## src/rtl/bit_serial_alu_ctrl.sv

```systemverilog
// Bit-serial ALU sequencer: runs one 1-bit ALU slice LSB-first over WIDTH cycles,
// chaining carry through a flop, then presents the assembled result and N/Z/C/V flags.
module bit_serial_alu_ctrl #(
    parameter int unsigned WIDTH = 32
) (
    input  logic             clk,
    input  logic             reset,
    input  logic             start,
    input  logic [WIDTH-1:0] a,
    input  logic [WIDTH-1:0] b,
    input  logic [1:0]       ALUControl,
    output logic             ready,
    output logic             done,
    output logic [WIDTH-1:0] Result,
    output logic [3:0]       ALUFlags
);

    localparam int unsigned CW = (WIDTH > 1) ? $clog2(WIDTH) : 1;

    typedef enum logic [1:0] {StIdle, StRun, StDone} state_e;

    state_e           state_q, state_d;
    logic [CW-1:0]    cnt_q, cnt_d;
    logic             carry_q, carry_d;
    logic [WIDTH-1:0] a_q, a_d, b_q, b_d;
    logic [1:0]       op_q, op_d;
    logic [WIDTH-2:0] sh_q, sh_d;
    logic [WIDTH-1:0] res_q, res_d;
    logic [3:0]       flags_q, flags_d;

    logic             bit_a, bit_b, bit_bx;
    logic             slice_res, slice_cout;
    logic [WIDTH-1:0] final_res;
    logic             arith;

    // 1-bit ALU slice
    always_comb begin
        bit_a      = a_q[cnt_q];
        bit_b      = b_q[cnt_q];
        bit_bx     = bit_b ^ op_q[0];
        slice_cout = (bit_a & bit_bx) | (carry_q & (bit_a ^ bit_bx));
        case (op_q)
            2'b10:   slice_res = bit_a & bit_b;
            2'b11:   slice_res = bit_a | bit_b;
            default: slice_res = bit_a ^ bit_bx ^ carry_q;
        endcase
    end

    // sh_q holds the WIDTH-1 most recent slice bits; the current bit completes the word
    assign final_res = {slice_res, sh_q};
    assign arith     = ~op_q[1];

    always_comb begin
        state_d = state_q;
        cnt_d   = cnt_q;
        carry_d = carry_q;
        a_d     = a_q;
        b_d     = b_q;
        op_d    = op_q;
        sh_d    = sh_q;
        res_d   = res_q;
        flags_d = flags_q;
        case (state_q)
            StIdle: begin
                if (start) begin
                    a_d     = a;
                    b_d     = b;
                    op_d    = ALUControl;
                    cnt_d   = '0;
                    carry_d = ALUControl[0];
                    state_d = StRun;
                end
            end
            StRun: begin
                sh_d    = final_res[WIDTH-1:1];
                carry_d = slice_cout;
                if (cnt_q == CW'(WIDTH - 1)) begin
                    cnt_d   = '0;
                    res_d   = final_res;
                    flags_d = {final_res[WIDTH-1],
                               final_res == '0,
                               arith & slice_cout,
                               arith & ~(op_q[0] ^ a_q[WIDTH-1] ^ b_q[WIDTH-1])
                                     & (a_q[WIDTH-1] ^ final_res[WIDTH-1])};
                    state_d = StDone;
                end else begin
                    cnt_d = cnt_q + 1'b1;
                end
            end
            StDone:  state_d = StIdle;
            default: state_d = StIdle;
        endcase
    end

    always_ff @(posedge clk or posedge reset) begin
        if (reset) begin
            state_q <= StIdle;
            cnt_q   <= '0;
            carry_q <= 1'b0;
            a_q     <= '0;
            b_q     <= '0;
            op_q    <= '0;
            sh_q    <= '0;
            res_q   <= '0;
            flags_q <= '0;
        end else begin
            state_q <= state_d;
            cnt_q   <= cnt_d;
            carry_q <= carry_d;
            a_q     <= a_d;
            b_q     <= b_d;
            op_q    <= op_d;
            sh_q    <= sh_d;
            res_q   <= res_d;
            flags_q <= flags_d;
        end
    end

    assign ready    = (state_q == StIdle);
    assign done     = (state_q == StDone);
    assign Result   = res_q;
    assign ALUFlags = flags_q;

endmodule

```

## config.mk

```make
export PLATFORM = asap7
export DESIGN_NAME = bit_serial_alu_ctrl
export DESIGN_NICKNAME = d
export VERILOG_FILES = /design/src/rtl/bit_serial_alu_ctrl.sv
export SDC_FILE = /design/constraint.sdc
export NUM_CORES = 1
export LEC_CHECK = 0
export BUFFER_PORTS_ARGS = -buffer_cell BUFx2_ASAP7_75t_R
export CORE_MARGIN = 0.5
export CORE_UTILIZATION = 58
export CORNER = BC
export DETAILED_ROUTE_END_ITERATION = 10
export GPL_TIMING_DRIVEN = 0
export HOLD_SLACK_MARGIN = 6.0
export MAX_ROUTING_LAYER = M5
export PLACE_DENSITY = 0.91
export SLEW_MARGIN = 20
export SYNTH_ARGS = -nofsm -noshare
export SYNTH_HDL_FRONTEND = slang
export SYNTH_SLANG_ARGS = --single-unit
```

## constraint.sdc

```tcl
# times in ps, capacitances in fF
create_clock -name clk -period 440 [get_ports clk]
set_input_delay 66 -clock clk [delete_from_list [all_inputs] [get_ports clk]]
set_output_delay 66 -clock clk [all_outputs]
set_load 0.5 [all_outputs]
```

### Word level (Yosys, flattened, before mapping)

Index checks and enable logic that the tools add are counted.

* flip-flop bits (word level): 141
* bits in latches: 0
* memory bits (writable): 0
* memory bits (read-only): 0
* input bits: 69
* output and inout bits: 38
* logic and storage cells: 54
* memories kept: 0

* $add $sub $neg: 1
* multiply operators: 0
* div/mod/pow operators: 0
* order comparisons: 1
* equality and inequality tests: 7
* shift-type cells: 0
* mux-type cells: 13
* bitwise operators: 16
* reductions and logical operators: 7

Operators by type and width (number)
* $logic_not A32 Y1: 1
* $bmux W1 S5: 2
* $mux W5: 2
* $pmux W5 S2: 1
* $reduce_and A2 Y1: 4
* $and A1 B1 Y1: 6
* $eq A2 B2 Y1 const B: 3
* $lt A5 B6 Y1 const B: 1
* $xor A1 B1 Y1: 6
* $add A5 B1 Y5 const B: 1
* $eq A5 B5 Y1 const B: 1
* $mux W2: 2
* $ne A2 B2 Y1 const B: 2
* $pmux W1 S2: 2
* $pmux W2 S2: 1
* $mux W1: 3
* $eq A2 B1 Y1 const B: 1
* $logic_not A2 Y1: 1
* $not A1 Y1: 2
* $or A1 B1 Y1: 2
* $reduce_bool A2 Y1: 1

### Longest topological paths before layout

Gate-level depths: netlist (run 1).

* word-level depth: 8
* gate-level depth with buffers: 14
* mapped depth without buffers: 12

### Least setup slack after synthesis (run 1)

Ideal clock, no wire load.

* path type: reg-to-reg
* from: register cnt_q[1]
* to: register flags_q[0] (netlist: ALUFlags[0])
* setup time: 14.6 ps
* arrival: 308.1 ps
* data required time: 425.4 ps
* setup slack: 117.2 ps
* stages on the path, launching flop included: 14
* path buffers: 2
* period minus slack after synthesis: 322.8 ps
* path through: DFFASRHQNx1 > BUFx3 > BUFx3 > AND3x1 > OR5x1 > OA211x2 > AOI211x1 > AO21x1 > FAx1 > INVx1 > AND3x1 > AO21x1 > AND3x1 > AO21x2

* cells in the longest elaborated chain, start to end: 8
* elaborated cells between the ends (all ways): 14
* classes of those cells: eq/ne: 1; mux: 5; bitwise: 7; reduce/logical: 1

RTL lines
* from (decl): line 23 `logic [CW-1:0] cnt_q, cnt_d;`
* from (signal assigned): line 108 `cnt_q <= cnt_d;`
* $bmux W1 S5: line 39 `bit_b = b_q[cnt_q];`
* $mux W1 (not written as such): line 39
* $xor A1 B1 Y1: line 40 `bit_bx = bit_b ^ op_q[0];`
* $xor A1 B1 Y1 (2 in a row): line 45 `default: slice_res = bit_a ^ bit_bx ^ carry_q;`
* $pmux W1 S2: line 42 `case (op_q)`
* $xor A1 B1 Y1: line 84 `& (a_q[WIDTH-1] ^ final_res[WIDTH-1])};`
* $and A1 B1 Y1: line 84
* to (signal assigned): line 115 `flags_q <= flags_d;`
* to (decl): line 29 `logic [3:0] flags_q, flags_d;`

Parallel ways exist; a longest one is shown, timed or not. The select of a mux whose other input is x is not followed.
A chain may end at the register's enable or synchronous reset.

### Worst setup path in the final report (run 1)

Same ends and word-level chain as after synthesis.

==> results of run 1 <==
cell usage in the layout (no fill, tap or decap), drive strengths merged, types with 5 or more instances in the layout:
cell type,instances
AND2,16
AND3,51
AND4,8
AO21,19
AO221,10
AOI21,31
BUF,178
DFFASRHQN,140
INV,55
NAND2,99
NOR2,5
OA21,101
OA211,7
OAI21,5
OR2,7
OR3,5
OR4,6
TIEHI,140
power breakdown:
| part | switching [mW] | internal, mW | leakage (nW) |
|---|---|---|---|
| Clock | 0.192 | 0.324 | 5.13 |
| Sequential | 0.193 | 0.816 | 16.8 |
| Combinational | 0.488 | 0.585 | 39.2 |
kinds of logic after synthesis:
family                   count (synthesis)  synth area share, %
other                                    1               0.0445
flip-flops                             140                 54.0
XOR/XNOR                                 2                0.341
buffers and inverters                   92                 5.97
AO/OA/AOI/OAI                          186                 21.0
AND/OR/NAND/NOR                        201                 18.2
adder cells (fa/ha/maj)                  2                0.415
per-stage QoR:
| stage | hold WS [ps] | cell area, um2 | power [mW] |
|---|---|---|---|
| CTS | 15.9 | 121 | 2.60 |
| detailed placement | 38.2 | 116 | 2.08 |
| finish | 17.0 | 121 | 2.60 |
| global placement | 38.1 | 115 | 2.07 |
| global route | 12.9 | 121 | 2.68 |
| floorplan | 36.9 | 104 | 1.90 |
final timing paths:
path,to,slack [ps],depth (start not counted)
max in group asynchronous,a_q[8]$_DFFE_PP0P_,338,4
min in group clk,b_q[22]$_DFFE_PP0P_,17,2
max reg2reg,ALUFlags[0]$_DFFE_PP0P_,86,13
min,b_q[3]$_DFFE_PP0P_,17,2
max,ALUFlags[0]$_DFFE_PP0P_,86,13
min reg2reg,ALUFlags[1]$_DFFE_PP0P_,38,1
worst max-delay path, cell delays in order (launching register included):
cell and delay, ps:
DFFASRHQNx1 60, BUFx3 29, BUFx3 23, AND3x1 15, OR5x1 30, OA211x2 27
AOI211x1 11, AO21x1 22, FAx1 42, INVx1 14, AND3x1 19, AO21x1 12
AND3x1 17, AO21x2 12
registers in the layout, indices dropped and copies added (netlist names):
register	cells
ALUFlags	3
Result	32
a_q	32
b_q	32
carry_q	1
cnt_q	5
op_q	2
sh_q	31
state_q	2
metal layers:
layer  vias up  wire (um)  GRT usage, %
M4          71        186          2.91
M6           0          0             -
M2        3714        617          26.8
M7           -          0             -
M3         489        993          26.2
M1        2504          -             -
M5           0         48          3.33
area by class of cell:
| type | count | area, um2 | share of cell area [%] |
|---|---|---|---|
| multi-input cells | 391 | 39.4 | 32.4 |
| plain buffers | 43 | 3.69 | 3.04 |
| clock inverters | 6 | 0.525 | 0.432 |
| repair buffers | 109 | 8.69 | 7.15 |
| clock buffers | 26 | 5.03 | 4.14 |
| inverters | 49 | 2.22 | 1.82 |
| tie cells | 140 | 6.12 | 5.04 |
| flip-flops and latches | 140 | 53.1 | 43.7 |
| well taps | 96 | 2.80 | 2.30 |
==> impl_metrics.tcl, run 1 <==
set metrics [dict create \
    max-cap-violations 0 \
    leakage_nw 61.1 \
    cts.sinks 140 \
    netlist_top_cells_area "DFFASRHQNx1 54%, OA21x2 10%, NAND2x1 8.8%, AND3x1 4.5%, AOI21x1 3.7%" \
    cp.arrival_ps 401 \
    die_h_um 14.0 \
    utilization_pct 72.3 \
    synth-seq-cells 140 \
    cts_setup_buffers 0 \
    synth_cell_types 38 \
    yosysWarnings 1 \
    pre_cts_slack_ps 95.0 \
    crit_type "reg2reg" \
    critPathCaptureType "flip-flop" \
    avgSynthCellArea_um2 0.158 \
    root_buffer "BUFx4" \
    portBuffers 106 \
    cts_tree "built" \
    r2r-start "cnt_q[1]$_DFFE_PP0P_" \
    crit_start "cnt_q[1]$_DFFE_PP0P_" \
    num_io_pins 107 \
    grt_pass1_wl_um 3020 \
    worst_slack_ps 85.7 \
    finalSetupViolCount 0 \
    path_max_fanout 10 \
    gp_congestion 0.592 \
    status "finished clean" \
    die_area_um2 197 \
    std_cell_rows 48 \
    slew_viol_final 0 \
    netlist_area_um2 98.3 \
    clock_skew_ps 4.21 \
    grt_max_degree 49 \
    instances_no_fill 1000 \
    final_nets 962 \
    drtIter0Drc 154 \
    synth_seq_area_share_pct 54.0 \
    worst_pin_slew_ps 72.2 \
    hold_path_class "in2async" \
    hold_viol 0 \
    dpl.hpwl_um 1370 \
    cts_buffers 17 \
    h-tree-depth 4 \
    vias 6778 \
    clk_latency_ps 62 \
    max-slew-margin-rel_pct 77.5 \
    dp.cells 968 \
    rsz0062_at_grt "no" \
    synthCells 624 \
    synth.most_common_cell "DFFASRHQNx1" \
    antenna_cells 0 \
    holdBufCountCts 0 \
    yosys-top-cells-count "140 x DFFASRHQNx1, 101 x OA21x2, 99 x NAND2x1" \
    startpoint_type "flip-flop" \
    synth_area_leader_cell "DFFASRHQNx1" \
    path_clk_slew_ps 12 \
    synthArstFlopShare_pct 100 \
    powerDensity_mw_per_mm2 21400 \
    drt_pass1_iterations 4 \
    wl_per_cell_um 1.85 \
    drive_gt1_share_pct 36.1 \
    cts_resized 0 \
    core_area_um2 168 \
    area_delta_synth_final_pct 23.5 \
    grt_pass1_vias 6411 \
    period_share_pct 80.5 \
    start_util_pct 58.6 \
    drc 0 \
    grt_use_total_pct 15.8 \
    tns_ps 0 \
    ir_drop_uv 5850 \
    fillers 801 \
    ys.flop_type "DFFASRHQNx1" \
    route.antenna.remaining_nets 0 \
    synth_top_area_share_pct 54.0 \
    vias_per_cell 6.78 \
    crit_required_ps 487 \
    clockBufferDepth 2 \
    drt_wl_total_um 1850 \
    die_w_um 14.0 \
    min_period_ps 354 \
    grt_remaining_overflow 0 \
    timing.fmax_ghz 2.82 \
]
(Power assumes the default switching activity.)
==> run 2, diff against run 1 <==
--- a/config.mk
+++ b/config.mk
@@ -5,15 +5,16 @@
 export SDC_FILE = /design/constraint.sdc
 export NUM_CORES = 1
 export LEC_CHECK = 0
+export ABC_AREA = 1
 export BUFFER_PORTS_ARGS = -buffer_cell BUFx2_ASAP7_75t_R
 export CORE_MARGIN = 0.5
-export CORE_UTILIZATION = 58
+export CORE_UTILIZATION = 53
 export CORNER = BC
 export DETAILED_ROUTE_END_ITERATION = 10
 export GPL_TIMING_DRIVEN = 0
 export HOLD_SLACK_MARGIN = 6.0
 export MAX_ROUTING_LAYER = M5
-export PLACE_DENSITY = 0.91
+export PLACE_DENSITY = 0.88
 export SLEW_MARGIN = 20
 export SYNTH_ARGS = -nofsm -noshare
 export SYNTH_HDL_FRONTEND = slang
==> constraint.sdc (replaced) <==
# times in ps, capacitances in fF
create_clock -name clk -period 300 [get_ports clk]
set_input_delay 45 -clock clk [delete_from_list [all_inputs] [get_ports clk]]
set_output_delay 45 -clock clk [all_outputs]
set_load 0.5 [all_outputs]
==> run 2 against run 1 <==
Against the previous run:
- the flow now finishes with violations (negative setup slack)
- combinational power grew 100%
- register-to-register slack worse by 110 ps
- final cell count up 24%
- hold slack lost 8.7 ps
- die area up 14%
- critical path depth is 2 higher
- via count increased by 16%
- largest cell class unchanged
- critical path type unchanged
- non-clock buffer count grew 149
- clock-buffer cell count down 9
- power grew 68%
- first-iteration DRC count is 14% higher
- clock power up 39%
==> impl_metrics.tcl, run 2 <==
set metrics [dict create \
    synthArstFlopShare_pct 100 \
    cts_tree "built" \
    max-slew-margin-rel_pct 80.9 \
    netlist_area_um2 103 \
    dp.cells 1060 \
    ys.flop_type "DFFASRHQNx1" \
    path_clk_slew_ps 14 \
    netlist_top_cells_area "DFFASRHQNx1 51%, AO21x1 14%, NOR2x1 11%, OAI21x1 6.3%, AOI21x1 3.7%" \
    period_share_pct 106 \
    clock_skew_ps 4.34 \
    vias_per_cell 6.36 \
    critPathCaptureType "flip-flop" \
    portBuffers 106 \
    synth_area_leader_cell "DFFASRHQNx1" \
    grt_pass1_vias 7592 \
    wl_per_cell_um 1.79 \
    crit_type "reg2reg" \
    powerDensity_mw_per_mm2 31200 \
    worst_pin_slew_ps 61.2 \
    min_period_ps 319 \
    ir_drop_uv 9100 \
    timing.fmax_ghz 3.13 \
    core_area_um2 191 \
    drtIter0Drc 176 \
    hold_path_class "in2reg" \
    p_total_mw 4.37 \
    antenna_cells 0 \
    synth-seq-cells 140 \
    r2r_end "ALUFlags[0]$_DFFE_PP0P_" \
    finalSetupViolCount 3 \
    hold_depth 3 \
    drt_wl_total_um 2220 \
    synth_cell_types 27 \
    utilization_pct 73.3 \
    synthCells 711 \
    r2r-start "cnt_q[1]$_DFFE_PP0P_" \
    vias 7863 \
    mostFrequentLayoutCells "267 x BUFx2, 160 x AO21x1, 140 x DFFASRHQNx1, 140 x TIEHIx1, 125 x NOR2x1" \
    grt_max_degree 65 \
    std_cell_rows 51 \
    drt_pass1_iterations 3 \
    avgSynthCellArea_um2 0.145 \
    die_h_um 15.0 \
    startpoint_type "flip-flop" \
    final_common_cell "BUFx2" \
    hold_viol 0 \
    instances_no_fill 1237 \
    status "finished with violations" \
    drc 0 \
    grt_remaining_overflow 0 \
    yosysWarnings 1 \
    worst_slack_ps -19.4 \
    dpl.hpwl_um 1440 \
    hold_slack_ps 8.29 \
    hp-start "b[0]" \
    grt_use_total_pct 15.9 \
    gp_congestion 0.648 \
    synth.most_common_cell "AO21x1" \
    h-tree-depth 4 \
    reg2reg_depth 15 \
    grt_pass1_wl_um 3560 \
    die_area_um2 224 \
    rsz0062_at_grt "yes" \
    rrSetupSlack_ps -19 \
    drive_gt1_share_pct 31.6 \
    synth_seq_area_share_pct 51.4 \
    final_nets 1193 \
    cp.arrival_ps 366 \
    max-cap-violations 0 \
    min_to "b_q[0]$_DFFE_PP0P_" \
    leakage_nw 66.2 \
    path_max_fanout 7 \
    start_util_pct 54.1 \
    clk_latency_ps 63 \
    root_buffer "BUFx4" \
    area_delta_synth_final_pct 35.6 \
    crit_required_ps 347 \
    num_io_pins 107 \
    route.antenna.remaining_nets 0 \
    clockBufferDepth 2 \
    cts.sinks 140 \
    synth_top_area_share_pct 51.4 \
    failed_checks "negative setup slack" \
    die_w_um 15.0 \
    yosys-top-cells-count "161 x AO21x1, 140 x DFFASRHQNx1, 125 x NOR2x1" \
    tns_ps -36.1 \
    slew_viol_final 0 \
    cts_buffers 17 \
]
[run 2: timing repair]
item | in CTS | in global routing
pin swaps | 5 | 4
setup buffers | 10 | 1
hold buffers | 114 | 16
endpoints found under the setup margin | 2 | 4
gates cloned | 2 | 2
endpoints found under the hold margin | 95 | 16
resized for setup | 7 | 14
[run 2: layer usage]
metal	GRT usage, %	part of all wire, %	routed length, um	up-vias
M1	-	-	-	3000
M2	27.5	34	751	4265
M3	26.7	54	1190	528
M4	2.71	10	223	70
M5	2.74	2.2	49	0
M6	-	0	0	0
M7	-	0	0	-
[run 2: worst max path at each step]
stage                          from                      end  slack, ps  depth (start not counted)
2_1_floorplan  cnt_q[1]$_DFFE_PP0P_  ALUFlags[0]$_DFFE_PP0P_        -11                         13
6_report       cnt_q[1]$_DFFE_PP0P_  ALUFlags[0]$_DFFE_PP0P_        -19                         15
3_5_place_dp   cnt_q[0]$_DFFE_PP0P_  ALUFlags[0]$_DFFE_PP0P_        -29                         15
3_3_place_gp   cnt_q[0]$_DFFE_PP0P_  ALUFlags[0]$_DFFE_PP0P_        -27                         16
4_1_cts        cnt_q[1]$_DFFE_PP0P_  ALUFlags[0]$_DFFE_PP0P_        -20                         15
5_1_grt        cnt_q[1]$_DFFE_PP0P_  ALUFlags[0]$_DFFE_PP0P_        -27                         15
[run 2: through the flow]
step / worst slack, ps / area (um2)
after detailed placement: -29.1 / 121
after global placement: -26.9 / 121
after global routing: -27.0 / 140
after CTS: -20.5 / 138
after floorplan: -11.3 / 110
final: -19.4 / 140
[run 2: worst max-delay path: stages (launching register included)]
cell and delay (ps):
DFFASRHQNx1 57, BUFx6f 23, BUFx12f 15, BUFx6f 14
OAI21x1 10, AOI21x1 11, OAI21x1 11, NAND3x1 14
AOI21x1 12, NOR2x1 12, FAx1 29, AND2x2 19
AO21x2 21, XNOR2x2 19, OR4x1 25, OAI21x1 6
[run 2: cell type report]
type                            count  area [um2]
Fill cell                         843        51.0
Timing Repair Buffer              253        19.4
Inverter                           76        3.53
Tap cell                          102        2.97
Clock buffer                       17        3.37
Tie cell                          140        6.12
Clock inverter                     15        3.66
Buffer                             48        5.12
Sequential cell                   140        53.1
Multi-Input combinational cell    446        42.8
[run 2: kinds of logic after synthesis]
kind of cell	synth area share, %
AOI/OAI and AO/OA	24.1
and+or+nand+nor	16.2
DFF	51.4
buffers and inverters	7.24
xor gates and xnor gates	0.621
adders and majority gates	0.395
other	0.0423
[run 2: report_power, final]
group | internal, mW | leakage [nW] | switching, mW | total, mW
combinational | 1.06 | 45.5 | 1.09 | 2.16
clock | 0.362 | 4.65 | 0.357 | 0.719
sequential | 1.18 | 16.0 | 0.317 | 1.50
==> run 3, diff against run 2 <==
--- a/config.mk
+++ b/config.mk
@@ -10,6 +10,7 @@
 export CORE_MARGIN = 0.5
 export CORE_UTILIZATION = 53
 export CORNER = BC
+export CTS_BUF_LIST = BUFx16f_ASAP7_75t_R
 export DETAILED_ROUTE_END_ITERATION = 10
 export GPL_TIMING_DRIVEN = 0
 export HOLD_SLACK_MARGIN = 6.0
==> run 3 against run 2 <==
Against the previous run:
- the flow still finishes with violations (negative setup slack)
- global-route usage fell by 1.1 points
- combinational power barely moved
- register-to-register slack about the same
- fmax barely moved
- core utilization fell by 2.7 points
- power increased by 5.5%
- largest power group unchanged
- worst setup slack gained 0.23 ps
- critical path depth rose by 1
- non-clock buffer count is 99 lower
- sequential cell count stayed put
- first-iteration DRC count shrank 14%
- via count shrank 5.4%
- critical path type unchanged
==> impl_metrics.tcl, run 3 (synthesis gave the netlist of run 2 again) <==
set metrics [dict create \
    core_area_um2 191 \
    root_buffer "BUFx16f" \
    switching_share_pct 38.9 \
    grt_pass1_vias 7070 \
    utilization_pct 70.6 \
    wl_m3_um 1110 \
    hold_slack_ps 7.19 \
    std_cell_rows 51 \
    h-tree-depth 4 \
    dpl.hpwl_um 1440 \
    seq_power_share_pct 32.5 \
    finalSetupViolCount 4 \
    leakage_nw 64.2 \
    period_share_pct 106 \
    vias 7441 \
    wl_per_cell_um 1.83 \
    drt_pass1_iterations 4 \
    min_period_ps 319 \
    worst_slack_ps -19.2 \
    timing.fmax_ghz 3.13 \
    cts.sinks 140 \
    failed_checks "negative setup slack" \
    stdcell_area_um2 135 \
    place_area_um2 121 \
    drt-m2-wl_um 706 \
    ir_drop_uv 10300 \
    grt_pass1_wl_um 3310 \
    grt_remaining_overflow 0 \
    die_w_um 15.0 \
    gp_congestion 0.648 \
    cts_tree "built" \
    grt_max_degree 65 \
    drive_gt1_share_pct 25.2 \
    crit_type "reg2reg" \
    hold_viol 0 \
    final_nets 1094 \
    intPower_mw 2.82 \
    die_h_um 15.0 \
    hold_path_class "in2reg" \
    switchingPower_mw 1.80 \
    start_util_pct 54.1 \
    drc 0 \
    clk_latency_ps 51 \
    cts_buffers 17 \
    power_frac_comb_pct 46.8 \
    max-slew-margin-rel_pct 71.3 \
    startpoint_type "flip-flop" \
    final_common_cell "BUFx2" \
    drt_wl_total_um 2090 \
    path_clk_slew_ps 12 \
    crit_required_ps 332 \
    max-cap-violations 0 \
    clock_skew_ps 8.51 \
    path_max_fanout 5 \
    num_io_pins 107 \
    critPathCaptureType "flip-flop" \
    cp.arrival_ps 351 \
    mostFrequentLayoutCells "167 x BUFx2, 160 x AO21x1, 140 x DFFASRHQNx1, 140 x TIEHIx1, 124 x NOR2x1" \
    worst_pin_slew_ps 91.9 \
    wl_m4_um 221 \
    slew_viol_final 0 \
    antenna_cells 0 \
    die_area_um2 224 \
    grt_use_total_pct 14.9 \
    status "finished with violations" \
    portBuffers 106 \
    route.antenna.remaining_nets 0 \
    power_frac_clock_pct 20.8 \
    area_delta_synth_final_pct 30.6 \
    rsz0062_at_grt "yes" \
    powerDensity_mw_per_mm2 34200 \
    drtIter0Drc 151 \
    vias_per_cell 6.54 \
    clockBufferDepth 2 \
    p_total_mw 4.62 \
]
## run 3: layer usage
layer	global-route usage, %	vias up	part of all wire, %
M1	-	2802	-
M2	26.6	4068	34
M3	24.0	509	53
M4	2.64	62	11
M5	2.82	0	2.3
M6	-	0	0
M7	-	-	0
## run 3: through the flow
stage | setup TNS, ps | setup WS (ps) | cells
finish | -53.8 | -19.2 | 1138
global route | -94.7 | -29.8 | 1138
CTS | -47.4 | -22.8 | 1123
detailed placement | -44.8 | -29.1 | 1060
global placement | -41.2 | -26.9 | 1058
floorplan | -11.3 | -11.3 | 850
## run 3: what timing repair did
item | CTS | global route
pin swaps | 10 | 5
hold buffers | 20 | 10
resized for setup | 8 | 10
endpoints found under the hold margin | 20 | 10
setup buffers | 11 | 4
setup endpoints to repair | 3 | 4
gates cloned | 0 | 1
## run 3: final timing paths
path                       slack [ps]                      end  cells after the start                     from
min reg2reg                        38  ALUFlags[0]$_DFFE_PP0P_                      1  ALUFlags[0]$_DFFE_PP0P_
min                                 7      a_q[18]$_DFFE_PP0P_                      2                    a[18]
max reg2reg                       -19  ALUFlags[0]$_DFFE_PP0P_                     16     cnt_q[1]$_DFFE_PP0P_
max in group asynchronous         193      a_q[25]$_DFFE_PP0P_                      4                    reset
min in group asynchronous           9    Result[2]$_DFFE_PP0P_                      2                    reset
max                               -19  ALUFlags[0]$_DFFE_PP0P_                     16     cnt_q[1]$_DFFE_PP0P_
## run 3: worst max-delay path: stages (launching register included)
cell         delay (ps)
DFFASRHQNx1          48
BUFx6f               21
BUFx12f              15
BUFx6f               12
OAI21x1               8
AOI21x1              11
OAI21x1              13
INVx1                10
OAI21x1              11
AOI21x1              12
NOR2x1               12
FAx1                 34
AND2x2               19
AO21x2               21
XNOR2x2              19
OR4x1                25
OAI21x1               6
## run 3: area by class of cell
cell class              instances  area (um2)
plain buffers                  48        4.94
clock buffers                  17        5.45
clock inverters                15        3.66
fillers                       870        56.1
inverters                      76        3.50
multi-input cells             446        42.9
flip-flops and latches        140        53.1
well taps                     102        2.97
tie cells                     140        6.12
repair buffers                154        12.4
## run 3: power by group through the flow
stage / sequential, mW / clock [mW] / combinational [mW]
after floorplan: 1.47 / 0 / 1.70
after global placement: 1.51 / 0 / 1.93
after detailed placement: 1.51 / 0 / 1.96
after CTS: 1.50 / 0.961 / 2.06
after global routing: 1.52 / 0.988 / 2.25
final: 1.50 / 0.959 / 2.16
